<file path="src/rtl/boa_uart_bus_bridge.sv">
// UART-to-bus debug bridge: parses ping/write/read command frames from the
// receive byte stream, performs single-word bus accesses and returns reply bytes.
module boa_uart_bus_bridge #(
    parameter int unsigned tlen    = 16,
    parameter int unsigned timeout = 50000
) (
    input  logic        clk,
    input  logic        rst,
    input  logic [7:0]  rx_byte,
    input  logic        rx_valid,
    output logic        rx_ready,
    output logic [7:0]  tx_byte,
    output logic        tx_valid,
    input  logic        tx_ready,
    output logic [29:0] bus_addr,
    output logic [3:0]  bus_we,
    output logic        bus_re,
    output logic [31:0] bus_wdata,
    input  logic [31:0] bus_rdata,
    input  logic        bus_ready,
    output logic        busy,
    output logic        frame_err
);

    typedef enum logic [2:0] {
        st_idle,
        st_addr,
        st_data,
        st_bus,
        st_resp
    } state_t;

    localparam logic [tlen-1:0] tmo_val = tlen'(timeout);
    localparam bit              tmo_en  = (timeout != 0);

    state_t            state;
    logic              is_write;
    logic [1:0]        byte_cnt;
    logic [29:0]       addr_sh;
    logic [23:0]       data_sh;
    logic [31:0]       rdata_q;
    logic [2:0]        resp_left;
    logic [tlen-1:0]   tcnt;
    logic              bus_first;

    logic rx_fire;
    logic tx_fire;
    logic tmo_hit;

    assign rx_fire = rx_valid && rx_ready;
    assign tx_fire = tx_valid && tx_ready;
    assign tmo_hit = tmo_en && (tcnt == tmo_val);

    // Address shifter drops byte-address bits 1:0 as the first byte falls off the bottom.
    always_ff @(posedge clk or negedge rst) begin
        if (!rst) begin
            state     <= st_idle;
            is_write  <= 1'b0;
            byte_cnt  <= 2'd0;
            addr_sh   <= 30'd0;
            data_sh   <= 24'd0;
            rdata_q   <= 32'd0;
            resp_left <= 3'd0;
            tcnt      <= '0;
            bus_first <= 1'b0;
            rx_ready  <= 1'b0;
            tx_byte   <= 8'd0;
            tx_valid  <= 1'b0;
            bus_addr  <= 30'd0;
            bus_we    <= 4'd0;
            bus_re    <= 1'b0;
            bus_wdata <= 32'd0;
            busy      <= 1'b0;
            frame_err <= 1'b0;
        end else begin
            frame_err <= 1'b0;
            case (state)
                st_idle: begin
                    tcnt     <= '0;
                    rx_ready <= 1'b1;
                    if (rx_fire) begin
                        byte_cnt  <= 2'd0;
                        busy      <= 1'b1;
                        resp_left <= 3'd0;
                        case (rx_byte)
                            8'h00: begin
                                state    <= st_resp;
                                rx_ready <= 1'b0;
                                tx_valid <= 1'b1;
                                tx_byte  <= 8'hA5;
                            end
                            8'h01, 8'h02: begin
                                state    <= st_addr;
                                is_write <= (rx_byte == 8'h01);
                            end
                            default: begin
                                state     <= st_resp;
                                rx_ready  <= 1'b0;
                                tx_valid  <= 1'b1;
                                tx_byte   <= 8'hEE;
                                frame_err <= 1'b1;
                            end
                        endcase
                    end
                end

                st_addr: begin
                    if (rx_fire) begin
                        tcnt     <= '0;
                        byte_cnt <= byte_cnt + 2'd1;
                        addr_sh  <= {rx_byte, addr_sh[29:8]};
                        if (byte_cnt == 2'd3) begin
                            if (is_write) begin
                                state <= st_data;
                            end else begin
                                state     <= st_bus;
                                rx_ready  <= 1'b0;
                                bus_first <= 1'b1;
                                bus_addr  <= {rx_byte, addr_sh[29:8]};
                                bus_re    <= 1'b1;
                                bus_we    <= 4'd0;
                            end
                        end
                    end else if (tmo_hit) begin
                        state     <= st_idle;
                        busy      <= 1'b0;
                        byte_cnt  <= 2'd0;
                        frame_err <= 1'b1;
                    end else if (tcnt != '1) begin
                        tcnt <= tcnt + 1'b1;
                    end
                end

                st_data: begin
                    if (rx_fire) begin
                        tcnt     <= '0;
                        byte_cnt <= byte_cnt + 2'd1;
                        data_sh  <= {rx_byte, data_sh[23:8]};
                        if (byte_cnt == 2'd3) begin
                            state     <= st_bus;
                            rx_ready  <= 1'b0;
                            bus_first <= 1'b1;
                            bus_addr  <= addr_sh;
                            bus_wdata <= {rx_byte, data_sh};
                            bus_we    <= 4'b1111;
                            bus_re    <= 1'b0;
                        end
                    end else if (tmo_hit) begin
                        state     <= st_idle;
                        busy      <= 1'b0;
                        byte_cnt  <= 2'd0;
                        frame_err <= 1'b1;
                    end else if (tcnt != '1) begin
                        tcnt <= tcnt + 1'b1;
                    end
                end

                // bus_ready in the first cycle still belongs to the previous access.
                st_bus: begin
                    if (bus_first) begin
                        bus_first <= 1'b0;
                    end else if (bus_ready) begin
                        rdata_q   <= bus_rdata;
                        bus_addr  <= 30'd0;
                        bus_we    <= 4'd0;
                        bus_re    <= 1'b0;
                        bus_wdata <= 32'd0;
                        state     <= st_resp;
                        tx_valid  <= 1'b1;
                        tx_byte   <= is_write ? 8'h81 : 8'h82;
                        resp_left <= is_write ? 3'd0 : 3'd4;
                    end
                end

                st_resp: begin
                    if (tx_fire) begin
                        if (resp_left == 3'd0) begin
                            state    <= st_idle;
                            tx_valid <= 1'b0;
                            tx_byte  <= 8'd0;
                            busy     <= 1'b0;
                            rx_ready <= 1'b1;
                        end else begin
                            resp_left <= resp_left - 3'd1;
                            tx_byte   <= rdata_q[7:0];
                            rdata_q   <= {8'd0, rdata_q[31:8]};
                        end
                    end
                end

                default: begin
                    state <= st_idle;
                end
            endcase
        end
    end

endmodule

</file>
<file path="config.mk">
export PLATFORM = asap7
export DESIGN_NAME = boa_uart_bus_bridge
export DESIGN_NICKNAME = d
export VERILOG_FILES = /design/src/rtl/boa_uart_bus_bridge.sv
export SDC_FILE = /design/constraint.sdc
export NUM_CORES = 1
export LEC_CHECK = 0
export ABC_CLOCK_PERIOD_IN_PS = 780
export BUFFER_PORTS_ARGS = -buffer_cell BUFx2_ASAP7_75t_R
export CAP_MARGIN = 20
export CORE_MARGIN = 3
export CORE_UTILIZATION = 41
export CORNER = TC
export DETAILED_ROUTE_END_ITERATION = 8
export MAX_ROUTING_LAYER = M5
export SLEW_MARGIN = 0
export SYNTH_ARGS = -nofsm -noshare
export SYNTH_HDL_FRONTEND = slang
export SYNTH_SLANG_ARGS = --single-unit
</file>
<file path="constraint.sdc">
# times in ps, capacitances in fF
create_clock -name clk -period 780 [get_ports clk]
set_clock_uncertainty 5 [all_clocks]
set_input_delay 78 -clock clk [delete_from_list [all_inputs] [get_ports clk]]
set_output_delay 78 -clock clk [all_outputs]
set_load 2 [all_outputs]
</file>
======== Word level (Yosys, flattened, before mapping) ========
Index checks and enable logic that the tools add are counted.
operators by class
  add/subtract/negate cells ............... 3
  $mul .................................... 0
  divide/modulo/power cells ............... 0
  magnitude comparators ................... 0
  eq/ne operators ......................... 28
  shifts and indexed selects .............. 0
  multiplexer cells ....................... 97
  bitwise logic cells ..................... 0
  reductions and logical operators ........ 30
operators with widths
  kind                                           number
  2-to-1 mux 32 bit                              8
  2-to-1 mux 30 bit                              7
  case mux 32 bit (2 select lines)               2
  case mux 30 bit (3 select lines)               1
  2-to-1 mux 3 bit                               17
  2-to-1 mux 16 bit                              3
  2-to-1 mux 8 bit                               5
  case mux 16 bit (2 select lines)               1
  2-to-1 mux 1 bit                               30
  2-to-1 mux 4 bit                               7
  != test 2 bit, second input constant           13
  case mux 8 bit (3 select lines)                1
  AND reduction 6 bit                            4
  adder 16 x 1 -> 16 bit, second input constant  1
  equality test 16 bit, second input constant    1
  != test 16 bit, second input constant          1
  case mux 8 bit (2 select lines)                1
  AND reduction 8 bit                            2
  case mux 3 bit (5 select lines)                1
  AND reduction 7 bit                            2
  case mux 1 bit (3 select lines)                4
  case mux 4 bit (3 select lines)                1
  AND reduction 5 bit                            2
  != test 3 bit, second input constant           3
  25 further kinds                               40
storage, ports and cells
  bits in registers ....................... 191
  latch bits .............................. 0
  memory bits (writable) .................. 0
  bits in read-only memories .............. 0
  output and inout port bits .............. 79
  memories ................................ 0

======== Longest topological paths before layout ========
Gate-level depths: netlist of run 1.
  word-level depth ........................ 5
  gate-level depth with buffers ........... 9

======== Worst setup path before layout of run 1 ========
OpenSTA, ideal clock, no wires.
  path type ............................... reg2reg
  from .................................... register state[0]
  to ...................................... register bus_wdata[23]
  library setup time ...................... 26.9 ps
  arrival time ............................ 312.9 ps
  setup slack ............................. 435.1 ps
  cell stages (with the launch flop) ...... 10
  buffers on the path ..................... 3
  period minus slack after synthesis ...... 344.9 ps
  path through ............................ DFFASRHQNx1 > BUFx6f > XOR2x2 > AND2x4 > AO32x1 > BUFx3 > OR4x2 > BUFx6f > OR3x1 > OAI21x1
on the way
  word-level cells in the longest chain between the ends .. 3
  elaborated cells between the ends (all ways) .. 9
  those cells by class .................... eq/ne: 6; mux: 1; reduce/logical: 2
RTL lines
  element                                                               RTL line  source
  start, declared                                                       36        state_t state;
  start signal, assigned                                                57        state <= st_idle;
  start signal, assigned                                                87        state <= st_resp;
  start signal, assigned                                                93        state <= st_addr;
  equality test 3 x 2 -> 1 bit                                          77        case (state)
  != test 2 bit (no line) / nonzero test 2 bit (equally long branches)  --
  AND reduction 5 bit (no line)                                         --
  end signal, assigned                                                  144       bus_wdata <= {rx_byte, data_sh};
  end, declared                                                         18        output logic [31:0] bus_wdata,
Several ways; a longest one is shown, not always the timed one.
A chain may end at the register's enable or synchronous reset.

======== Final worst setup path of run 1 ========
  from .................................... register state[2]
  to ...................................... register rdata_q[10]
on the way
  word-level cells in the longest chain between the ends .. 3
  elaborated cells between the ends (all ways) .. 9
  those cells by class .................... eq/ne: 6; mux: 1; reduce/logical: 2
RTL lines
  element                                                                     RTL line  source
  equality test 3 bit / equality test 3 x 2 -> 1 bit (equally long branches)  77
  != test 2 bit (no line) / nonzero test 2 bit (equally long branches)        --
  AND reduction 5 bit (no line)                                               --
  end signal, assigned                                                        163       rdata_q <= bus_rdata;
  end signal, assigned                                                        186       rdata_q <= {8'd0, rdata_q[31:8]};
  end, declared                                                               41        logic [31:0] rdata_q;
Several ways; a longest one is shown, not always the timed one.

==> out/qor.txt, run 1 <==
status = completed
first-pass GRT wire length = 4720 um
total grt overflow = 0
filler cell count = 1,835
Top FF cell, synth = DFFASRHQNx1
GR Layer Usage M2 = 14.4%
CP bufs+invs = 1
Port Buf Inserts = 123
share of cells above drive strength 1 = 23.9%
Setup crit start kind = flop
clk sink count = 188
Slew Limit Fails = 0
yosys warns = 1
die footprint = 595 um2
slowest stage cell, crit path = DFFASRHQNx1
dpl ws = 296 ps
largest net degree at the start of global routing = 105
Yosys cell types = 34
DR WL M4 = 295 um
Worst path most repeated cell = AOI21x1
flop2flop setup slack = 287 ps
worst-margin pin slew = 282 ps
Hold Crit Class = input port to asynchronous set/reset pin
Worst EP arrival = 551 ps
Top delay family on crit path = simple AND/OR/NAND/NOR gates
RSZ-0062 raised after global routing = false
Mapped Area = 139 um2
via count = 9,518
M2 WL = 1220 um
Synth Instances = 926
setup bufs post-CTS = 0
WL/cell = 2.25 um
Root Driver = BUFx4
Area contributors post-synth = DFFASRHQNx1 51%, AOI21x1 8.8%, OA211x2 5.2%
starting density of the core = 41.7%
sequential-to-total area share from yosys stat = 51.4%
Final Hold Violating Endpoints = 0
total wire length = 3030 um
placed cells = 1,314
synthesized area per cell = 0.150 um2
die height = 24.4 um
number of I/O pins = 124
post-synth top area share = 51.4%
period utilization = 63.2%
FF-to-FF Start = state[2]
post-CTS resize count = 0
GR peak layer = M2
clock tree buffer depth = 2
Worst-path clk slew = 17 ps
Final Instance Area = 161 um2
post-synthesis register bit count = 188
P&R area growth vs syn = 16.0%
CP required = 839 ps
DRC Markers = 0
Static Leak = 109 nW
DRT antenna net count = 0
cts hold-fix bufs = 0
CP max stage delay = 136 ps
Rel. slew slack = 11.8%
vias in the first global route = 8,327
cell depth of the worst setup path = 6
core area = 332 um2
Post-synth ARST share = 100%
final HPWL from detailed placement = 2090 um
Crit. Startpoint = state[2]
gr usage total = 8.01%
gp weighted congestion = 0.580
CTS H-tree depth = 4
Worst Path Max Fanout = 32
Finished Core Util = 48.4%
worst-path cell chain = INVx1, AND2x2, AOI21x1, NOR3x1, OA211x2, AOI21x1
diode count = 0
M4 usage = 2.71%
peak supply drop = 0.00321 V
Synth area leader = DFFASRHQNx1
Final Critical Period = 493 ps
final number of setup-violating endpoints = 0
Post-DP Area = 155 um2
Setup TNS = 0 ps
Num CTS Buffers = 17
r2r worst-path depth = 6
final net count = 1,245
slack of the critical path = 287 ps
WS Path Type = flop to flop
CTS tree = built
M3 routed WL = 1410 um
worst skew pair latency = 88 ps
row count = 67
CP Capture Type = flop
M3 Use GR = 11.3%
routed vias/inst = 7.07
final cell count without fillers = 1,347
power density cells = 8770 nW/um2
die width = 24.4 um
Max Fclk = 2030 MHz
Max-Cap Viols = 0
drt first-iter violations = 234
FF-to-FF End = rdata_q[10]
first-pass iteration count of the detailed router = 4
## cells in the mapped netlist (2+ instances only)
cell / n
AO21x1: 48
AND3x1: 47
OA211x2: 62
NAND2x1: 44
OR2x2: 7
BUFx6f: 5
AND2x2: 37
BUFx2: 57
OR4x1: 17
OR3x1: 71
AO32x1: 8
OR5x1: 2
DFFASRHQNx1: 188
NAND3x1: 2
OAI21x1: 32
AOI21x1: 105
AND4x1: 6
AOI22x1: 5
AO221x1: 6
NOR3x1: 4
OA21x2: 13
NOR2x2: 2
INVx1: 116
NOR2x1: 28
AND5x1: 5
## report_power, final
| group | total [mW] | internal, mW | switching, mW |
|---|---|---|---|
| registers | 0.570 | 0.454 | 0.116 |
| logic | 0.610 | 0.263 | 0.347 |
| clock network | 0.231 | 0.121 | 0.110 |
## final cells by class
type | count | area [um2] | area share [%]
Inverter | 116 | 5.09 | 3.16
Tie cell | 188 | 8.22 | 5.11
Clock inverter | 10 | 0.948 | 0.589
Clock buffer | 22 | 4.33 | 2.69
Tap cell | 134 | 3.91 | 2.43
Timing Repair Buffer | 131 | 9.75 | 6.07
Sequential cell | 188 | 71.3 | 44.3
Multi-Input combinational cell | 558 | 57.3 | 35.6
## worst max-delay path by stage
stage,endpoint,slack (ps)
after floorplan,bus_wdata[23],435
after global placement,bus_addr[14],305
after detailed placement,rdata_q[20],296
after CTS,rdata_q[19],295
after global routing,rdata_q[14],271
final,rdata_q[10],287
## worst register-to-register path: cells and delay by family, from the launching register on
family / cells / stage delay (ps)
AOI/OAI and AO/OA: 3 / 128
buffers and inverters: 1 / 65
DFF: 1 / 136
and+or+nand+nor: 2 / 136
## layout by cell type (no fill, tap or decap), types with 13 or more instances in the layout
cell type	instances
AOI21x1	105
AND2x2	37
BUFx10	19
OR4x1	17
AND3x1	47
OA21x2	13
BUFx2	123
AO21x1	48
OR3x1	71
NAND2x1	44
INVx1	115
TIEHIx1	188
OAI21x1	32
DFFASRHQNx1	188
NOR2x1	28
OA211x2	62
## registers in the layout, summed over array words and instances (netlist names)
name	flops
data_sh	24
bus_first	1
tcnt	16
state	3
tx_byte	8
busy	1
bus_we	1
bus_re	1
bus_addr	30
addr_sh	30
tx_valid	1
rdata_q	32
byte_cnt	2
frame_err	1
rx_ready	1
bus_wdata	32
resp_left	3
is_write	1
## per-layer routing
layer	share of wire, %	up-vias
M1	-	3542
M2	40	5466
M3	47	427
M4	9.7	83
M5	3.2	0
M6	0	0
M7	0	-
## per-stage QoR
step	power, mW	hold slack, ps
finish	1.41	10.2
global route	1.47	7.82
CTS	1.42	7.09
detailed placement	1.19	51.9
global placement	1.19	51.5
floorplan	1.08	49.8
## logic make-up after synthesis
logic type | after synthesis | share of synthesized area, %
other cells | 1 | 0.0315
simple gates | 274 | 18.1
compound gates | 282 | 23.0
buf+inv | 179 | 7.25
flops | 188 | 51.4
xor+xnor | 2 | 0.231
Note: power is estimated with default switching activity, not from simulation.
==> inputs of run 2 (changes only) <==
Settings changed: ABC_CLOCK_PERIOD_IN_PS 780 to 475.
Clock period 780 ps to 475 ps, I/O delays scaled along.
==> out/qor.txt, run 2 (same netlist as run 1, synthesis figures left out) <==
M2 WL = 1240 um (+1.2%)
drt first-iter violations = 275 (+18%)
Rel. slew slack = 37.5% (+26 points)
starting density of the core = 41.7% (unchanged)
CTS H-tree depth = 4 (unchanged)
Clock Power Share = 16.1% (-0.3 points)
setup bufs post-CTS = 0 (unchanged)
power density cells = 14,000 nW/um2 (+60%)
Finished Core Util = 50.0% (+1.6 points)
WL/cell = 2.22 um (-1.3%)
status = completed
Hold Crit Class = input port to flop
Crit. Startpoint = state[0]
flop2flop setup slack = 59 ps (-228 ps)
FF-to-FF Start = state[0]
Static Leak = 114 nW (+5.0%)
via count = 9,853 (+3.5%)
GR Layer Usage M2 = 14.6% (+0.17 points)
Max-Cap Viols = 0 (unchanged)
largest net degree at the start of global routing = 85 (-19%)
final net count = 1,314 (+5.5%)
Final Hold Violating Endpoints = 0 (unchanged)
Final Critical Period = 416 ps (-76.9 ps)
Port Buf Inserts = 123 (unchanged)
first-pass GRT wire length = 4890 um (+3.5%)
worst skew pair latency = 89 ps (about the same)
total wire length = 3140 um (+3.7%)
peak supply drop = 0.00561 V (+75%)
die height = 24.4 um (unchanged)
diode count = 0 (unchanged)
DRC Markers = 0 (unchanged)
area of the multi-input gates = 57.3 um2 (unchanged)
first-pass iteration count of the detailed router = 4 (unchanged)
DRT antenna net count = 0 (unchanged)
sw frac = 40.7% (+0.067 points)
Worst EP arrival = 474 ps (-77 ps)
M4 usage = 2.60% (-0.12 points)
FF-to-FF End = bus_wdata[16]
share of cells above drive strength 1 = 28.0% (+4.1 points)
total grt overflow = 0 (unchanged)
r2r worst-path depth = 7 (+1)
top flop regs = bus_wdata (32), rdata_q (32)
filler cell count = 1,802 (-1.8%)
clk sink count = 188 (unchanged)
clock tree buffer depth = 2 (unchanged)
Num CTS Buffers = 17 (unchanged)
die footprint = 595 um2 (unchanged)
vias in the first global route = 8,754 (+5.1%)
final number of setup-violating endpoints = 0 (unchanged)
GR peak layer = M2
CTS tree = built
gp weighted congestion = 0.583 (+0.59%)
register area = 71.3 um2 (unchanged)
DR WL M4 = 294 um (-0.34%)
M3 routed WL = 1490 um (+5.7%)
M3 Use GR = 12.0% (+0.70 points)
Root Driver = BUFx4
P_int = 1.38 mW (+65%)
Worst-path clk slew = 21 ps (+4 ps)
register share of total power = 39.6% (-0.8 points)
critical path endpoint = bus_wdata[16]
Sw Pwr = 950 uW (+66%)
Slew Limit Fails = 0 (unchanged)
most frequent cells in the layout = 188 x DFFASRHQNx1, 188 x TIEHIx1, 183 x BUFx2, 115 x INVx1, 105 x AOI21x1
WS Path Type = flop to flop
worst-margin pin slew = 200 ps (-82.1 ps)
core area = 332 um2 (unchanged)
Max Fclk = 2400 MHz (+19%)
Setup crit start kind = flop
period utilization = 87.5% (+24 points)
Gate power share = 44.3% (+1.1 points)
routed vias/inst = 6.96 (-1.5%)
CP Capture Type = flop
P&R area growth vs syn = 19.9%
RSZ-0062 raised after global routing = false
die width = 24.4 um (unchanged)
row count = 67 (unchanged)
Worst Path Max Fanout = 33 (+3.1%)
CP required = 533 ps (-305 ps)
final HPWL from detailed placement = 2190 um (+4.8%)
Setup TNS = 0 ps (unchanged)
gr usage total = 8.27% (+0.26 points)
number of I/O pins = 124 (unchanged)
run 2: worst max-delay path, cell delays in order (launching register included):
cell	delay, ps
DFFASRHQNx1	94
BUFx3	44
INVx2	11
AND2x2	22
AO32x1	48
OR4x2	91
OR3x1	47
OAI21x1	10
run 2: worst min-delay path by stage:
stage                       start            end  slack (ps)  cells past startpoint
floorplan                     rst     addr_sh[0]          21                      0
global placement       addr_sh[6]     addr_sh[6]          51                      1
detailed placement  bus_wdata[23]  bus_wdata[23]          52                      1
CTS                    rx_byte[6]    addr_sh[28]         0.4                      3
global route           rx_byte[1]    addr_sh[23]         0.7                      3
finish                 rx_byte[1]    addr_sh[23]           6                      3
run 2: per-stage QoR:
stage	setup slack (ps)	instances	area (um2)	power [mW]	hold slack (ps)
after floorplan	130	1113	147	1.77	21.3
after global placement	75.4	1324	156	1.97	51.4
after detailed placement	69.9	1324	156	1.98	51.8
after CTS	68.0	1413	166	2.36	0.351
after global routing	50.0	1416	166	2.44	0.723
final	59.2	1416	166	2.34	5.66
run 2: per-layer routing:
layer  vias to the layer above  part of all wire (%)
M3                         486                    47
M5                           0                   3.7
M1                        3680                     -
M6                           0                     0
M4                          90                   9.4
M7                           -                     0
M2                        5597                    39
run 2: timing repair:
action                    4_1_cts  5_1_grt
hold endpoints to repair       97        5
resized for setup               0        0
hold buffers                   57        3
run 2: layout make-up:
type	instances	area share, %
multi-input cells	558	34.5
inverters	116	3.06
well taps	134	2.35
flip-flops and latches	188	42.9
clock buffers	22	2.56
repair buffers	200	9.05
clock inverters	10	0.684
tie cells	188	4.95
run 2: power by group through the flow:
stage | combinational [mW] | clock (mW) | sequential, mW
after floorplan | 0.868 | 0 | 0.900
after global placement | 1.03 | 0 | 0.936
after global routing | 1.10 | 0.395 | 0.938
after CTS | 1.05 | 0.383 | 0.925
after detailed placement | 1.04 | 0 | 0.937
final | 1.03 | 0.377 | 0.924
==> inputs of run 3 (changes only) <==
Settings changed: ABC_AREA set to 1.
==> out/qor.txt, run 3 <==
status = completed
Final Instance Area = 189 um2 (+14%)
Finished Core Util = 49.2% (-0.86 points)
CTS H-tree depth = 4 (unchanged)
gr usage total = 7.77% (-0.50 points)
P&R area growth vs syn = 17.7%
Port Buf Inserts = 123 (unchanged)
register share of total power = 31.4% (-8.2 points)
core area = 384 um2 (+16%)
placed cells = 1,557 (+18%)
cts hold-fix bufs = 59 (+3.5%)
Synth Instances = 1,148 (+24%)
share of cells above drive strength 1 = 21.7% (-6.3 points)
CTS tree = built
final HPWL from detailed placement = 2360 um (+7.9%)
WS Path Type = flop to flop
clk sink count = 188 (unchanged)
Synth area leader = DFFASRHQNx1
filler cell count = 2,017 (+12%)
Worst EP arrival = 462 ps (-12 ps)
diode count = 0 (unchanged)
vias in the first global route = 9,709 (+11%)
yosys warns = 1 (unchanged)
largest net degree at the start of global routing = 83 (-2.4%)
post-CTS resize count = 0 (unchanged)
sequential-to-total area share from yosys stat = 44.4% (-7.0 points)
CP Capture Type = flop
worst skew pair latency = 90 ps (about the same)
Mapped Area = 161 um2 (+16%)
Setup crit start kind = flop
Num CTS Buffers = 17 (unchanged)
Worst-path clk slew = 18 ps (-4 ps)
die footprint = 665 um2 (+12%)
Final Critical Period = 400 ps (-16.3 ps)
Static Leak = 135 nW (+18%)
most common cell after layout, fill and taps aside = INVx1
post-synthesis register bit count = 188 (unchanged)
Gate power share = 44.1% (-0.2 points)
starting density of the core = 41.8% (+0.048 points)
DRT antenna net count = 0 (unchanged)
die height = 25.8 um (+5.7%)
Root Driver = BUFx4
most frequent cells in the layout = 193 x INVx1, 191 x BUFx2, 188 x DFFASRHQNx1, 188 x TIEHIx1, 144 x NAND2x1
row count = 72 (+7.5%)
via count = 10,400 (+5.8%)
number of I/O pins = 124 (unchanged)
Clock Power Share = 24.5% (+8.4 points)
post-synth top area share = 44.4% (-7.0 points)
drt first-iter violations = 214 (-22%)
sw frac = 42.5% (+1.8 points)
final cell count without fillers = 1,657 (+17%)
die width = 25.8 um (+5.7%)
setup bufs post-CTS = 0 (unchanged)
total wire length = 3300 um (+5.0%)
top flop regs = bus_wdata (32), rdata_q (32)
most frequent cell after synthesis = INVx1
worst-margin pin slew = 242 ps (+41.7 ps)
first-pass GRT wire length = 5200 um (+6.3%)
Setup TNS = 0 ps (unchanged)
Post-DP Area = 178 um2 (+14%)
RSZ-0062 raised after global routing = false
synthesized area per cell = 0.140 um2 (-6.6%)
DRC Markers = 0 (unchanged)
power density cells = 8830 nW/um2 (-37%)
Top FF cell, synth = DFFASRHQNx1
P_int = 960 uW (-31%)
Slew Limit Fails = 0 (unchanged)
Post-synth top cells = 194 x INVx1, 188 x DFFASRHQNx1, 144 x NAND2x1
Max-Cap Viols = 0 (unchanged)
Hold Crit Class = input port to flop
WL/cell = 1.99 um (-10%)
Area contributors post-synth = DFFASRHQNx1 44%, OAI21x1 10%, NAND2x1 7.8%
Rel. slew slack = 24.4% (-13 points)
clock tree buffer depth = 2 (unchanged)
period utilization = 84.1% (-3.4 points)
final net count = 1,546 (+18%)
CP required = 538 ps (+4 ps)
routed vias/inst = 6.29 (-9.6%)
first-pass iteration count of the detailed router = 4 (unchanged)
Post-synth ARST share = 100% (unchanged)
final number of setup-violating endpoints = 0 (unchanged)
total grt overflow = 0 (unchanged)
Final Hold Violating Endpoints = 0 (unchanged)
gp weighted congestion = 0.598 (+2.6%)
Yosys cell types = 39 (+15%)
Worst Path Max Fanout = 18 (-45%)
Sw Pwr = 710 uW (-25%)
peak supply drop = 0.00354 V (-37%)
Max Fclk = 2500 MHz (+4.1%)
==> run 3: path summary, 6_finish.rpt <==
kind | from | end | slack (ps) | depth (start not counted)
min in group asynchronous | rst | addr_sh[3] | 6 | 4
max reg2reg | state[1] | bus_addr[11] | 75 | 8
min reg2reg | data_sh[13] | bus_wdata[13] | 47 | 1
min | rx_byte[1] | data_sh[17] | 5 | 3
max in group asynchronous | rst | rdata_q[23] | 367 | 4
max | state[1] | bus_addr[11] | 75 | 8
==> run 3: cell type report <==
class	count	area (um2)	share of cell area, %
tie	188	8.22	4.35
clock inverter	4	0.612	0.324
timing repair buffer	215	16.6	8.80
tap	144	4.20	2.22
sequential	188	71.3	37.7
multi-input combinational	688	73.5	38.9
inverter	203	9.21	4.88
clock buffer	27	5.32	2.82
==> run 3: critical path, cell delays in order (launching register included) <==
cell and delay, ps:
DFFASRHQNx1 115, INVx6 26, NAND3x2 20, NAND2x1 41
OAI21x1 23, NAND3x1 56, BUFx6f 42, OAI21x1 18
NAND2x1 15
==> run 3: kinds of logic after synthesis <==
family	count (synthesis)	synth area share, %
adders and majority gates	1	0.0817
xor gates and xnor gates	5	0.499
and+or+nand+nor	350	22.9
other	1	0.0272
DFF	188	44.4
AOI/OAI and AO/OA	332	22.3
buffers and inverters	271	9.81
==> run 3: layer usage <==
layer / wire length, um / GRT usage [%] / share of wire [%]
M7: 0 / - / 0
M6: 0 / - / 0
M5: 85 / 1.57 / 2.6
M4: 258 / 2.23 / 7.8
M3: 1620 / 11.8 / 49
M2: 1340 / 13.5 / 41
==> run 3: stage by stage <==
step | power (mW) | hold WS, ps | setup WS (ps)
floorplan | 1.20 | 21.3 | 162
CTS | 1.68 | 0.00258 | 73.4
global route | 1.74 | -0.852 | 63.0
detailed placement | 1.27 | 50.9 | 78.6
global placement | 1.26 | 50.9 | 84.2
finish | 1.67 | 5.10 | 75.5
==> run 3: power groups by stage <==
| stage | Combinational (mW) | Clock, mW | Sequential [mW] |
|---|---|---|---|
| 3_3_place_gp | 0.728 | 0 | 0.533 |
| 3_5_place_dp | 0.731 | 0 | 0.534 |
| 4_1_cts | 0.743 | 0.416 | 0.525 |
| 5_1_grt | 0.782 | 0.429 | 0.529 |
| 2_1_floorplan | 0.687 | 0 | 0.513 |
| 6_report | 0.736 | 0.410 | 0.524 |
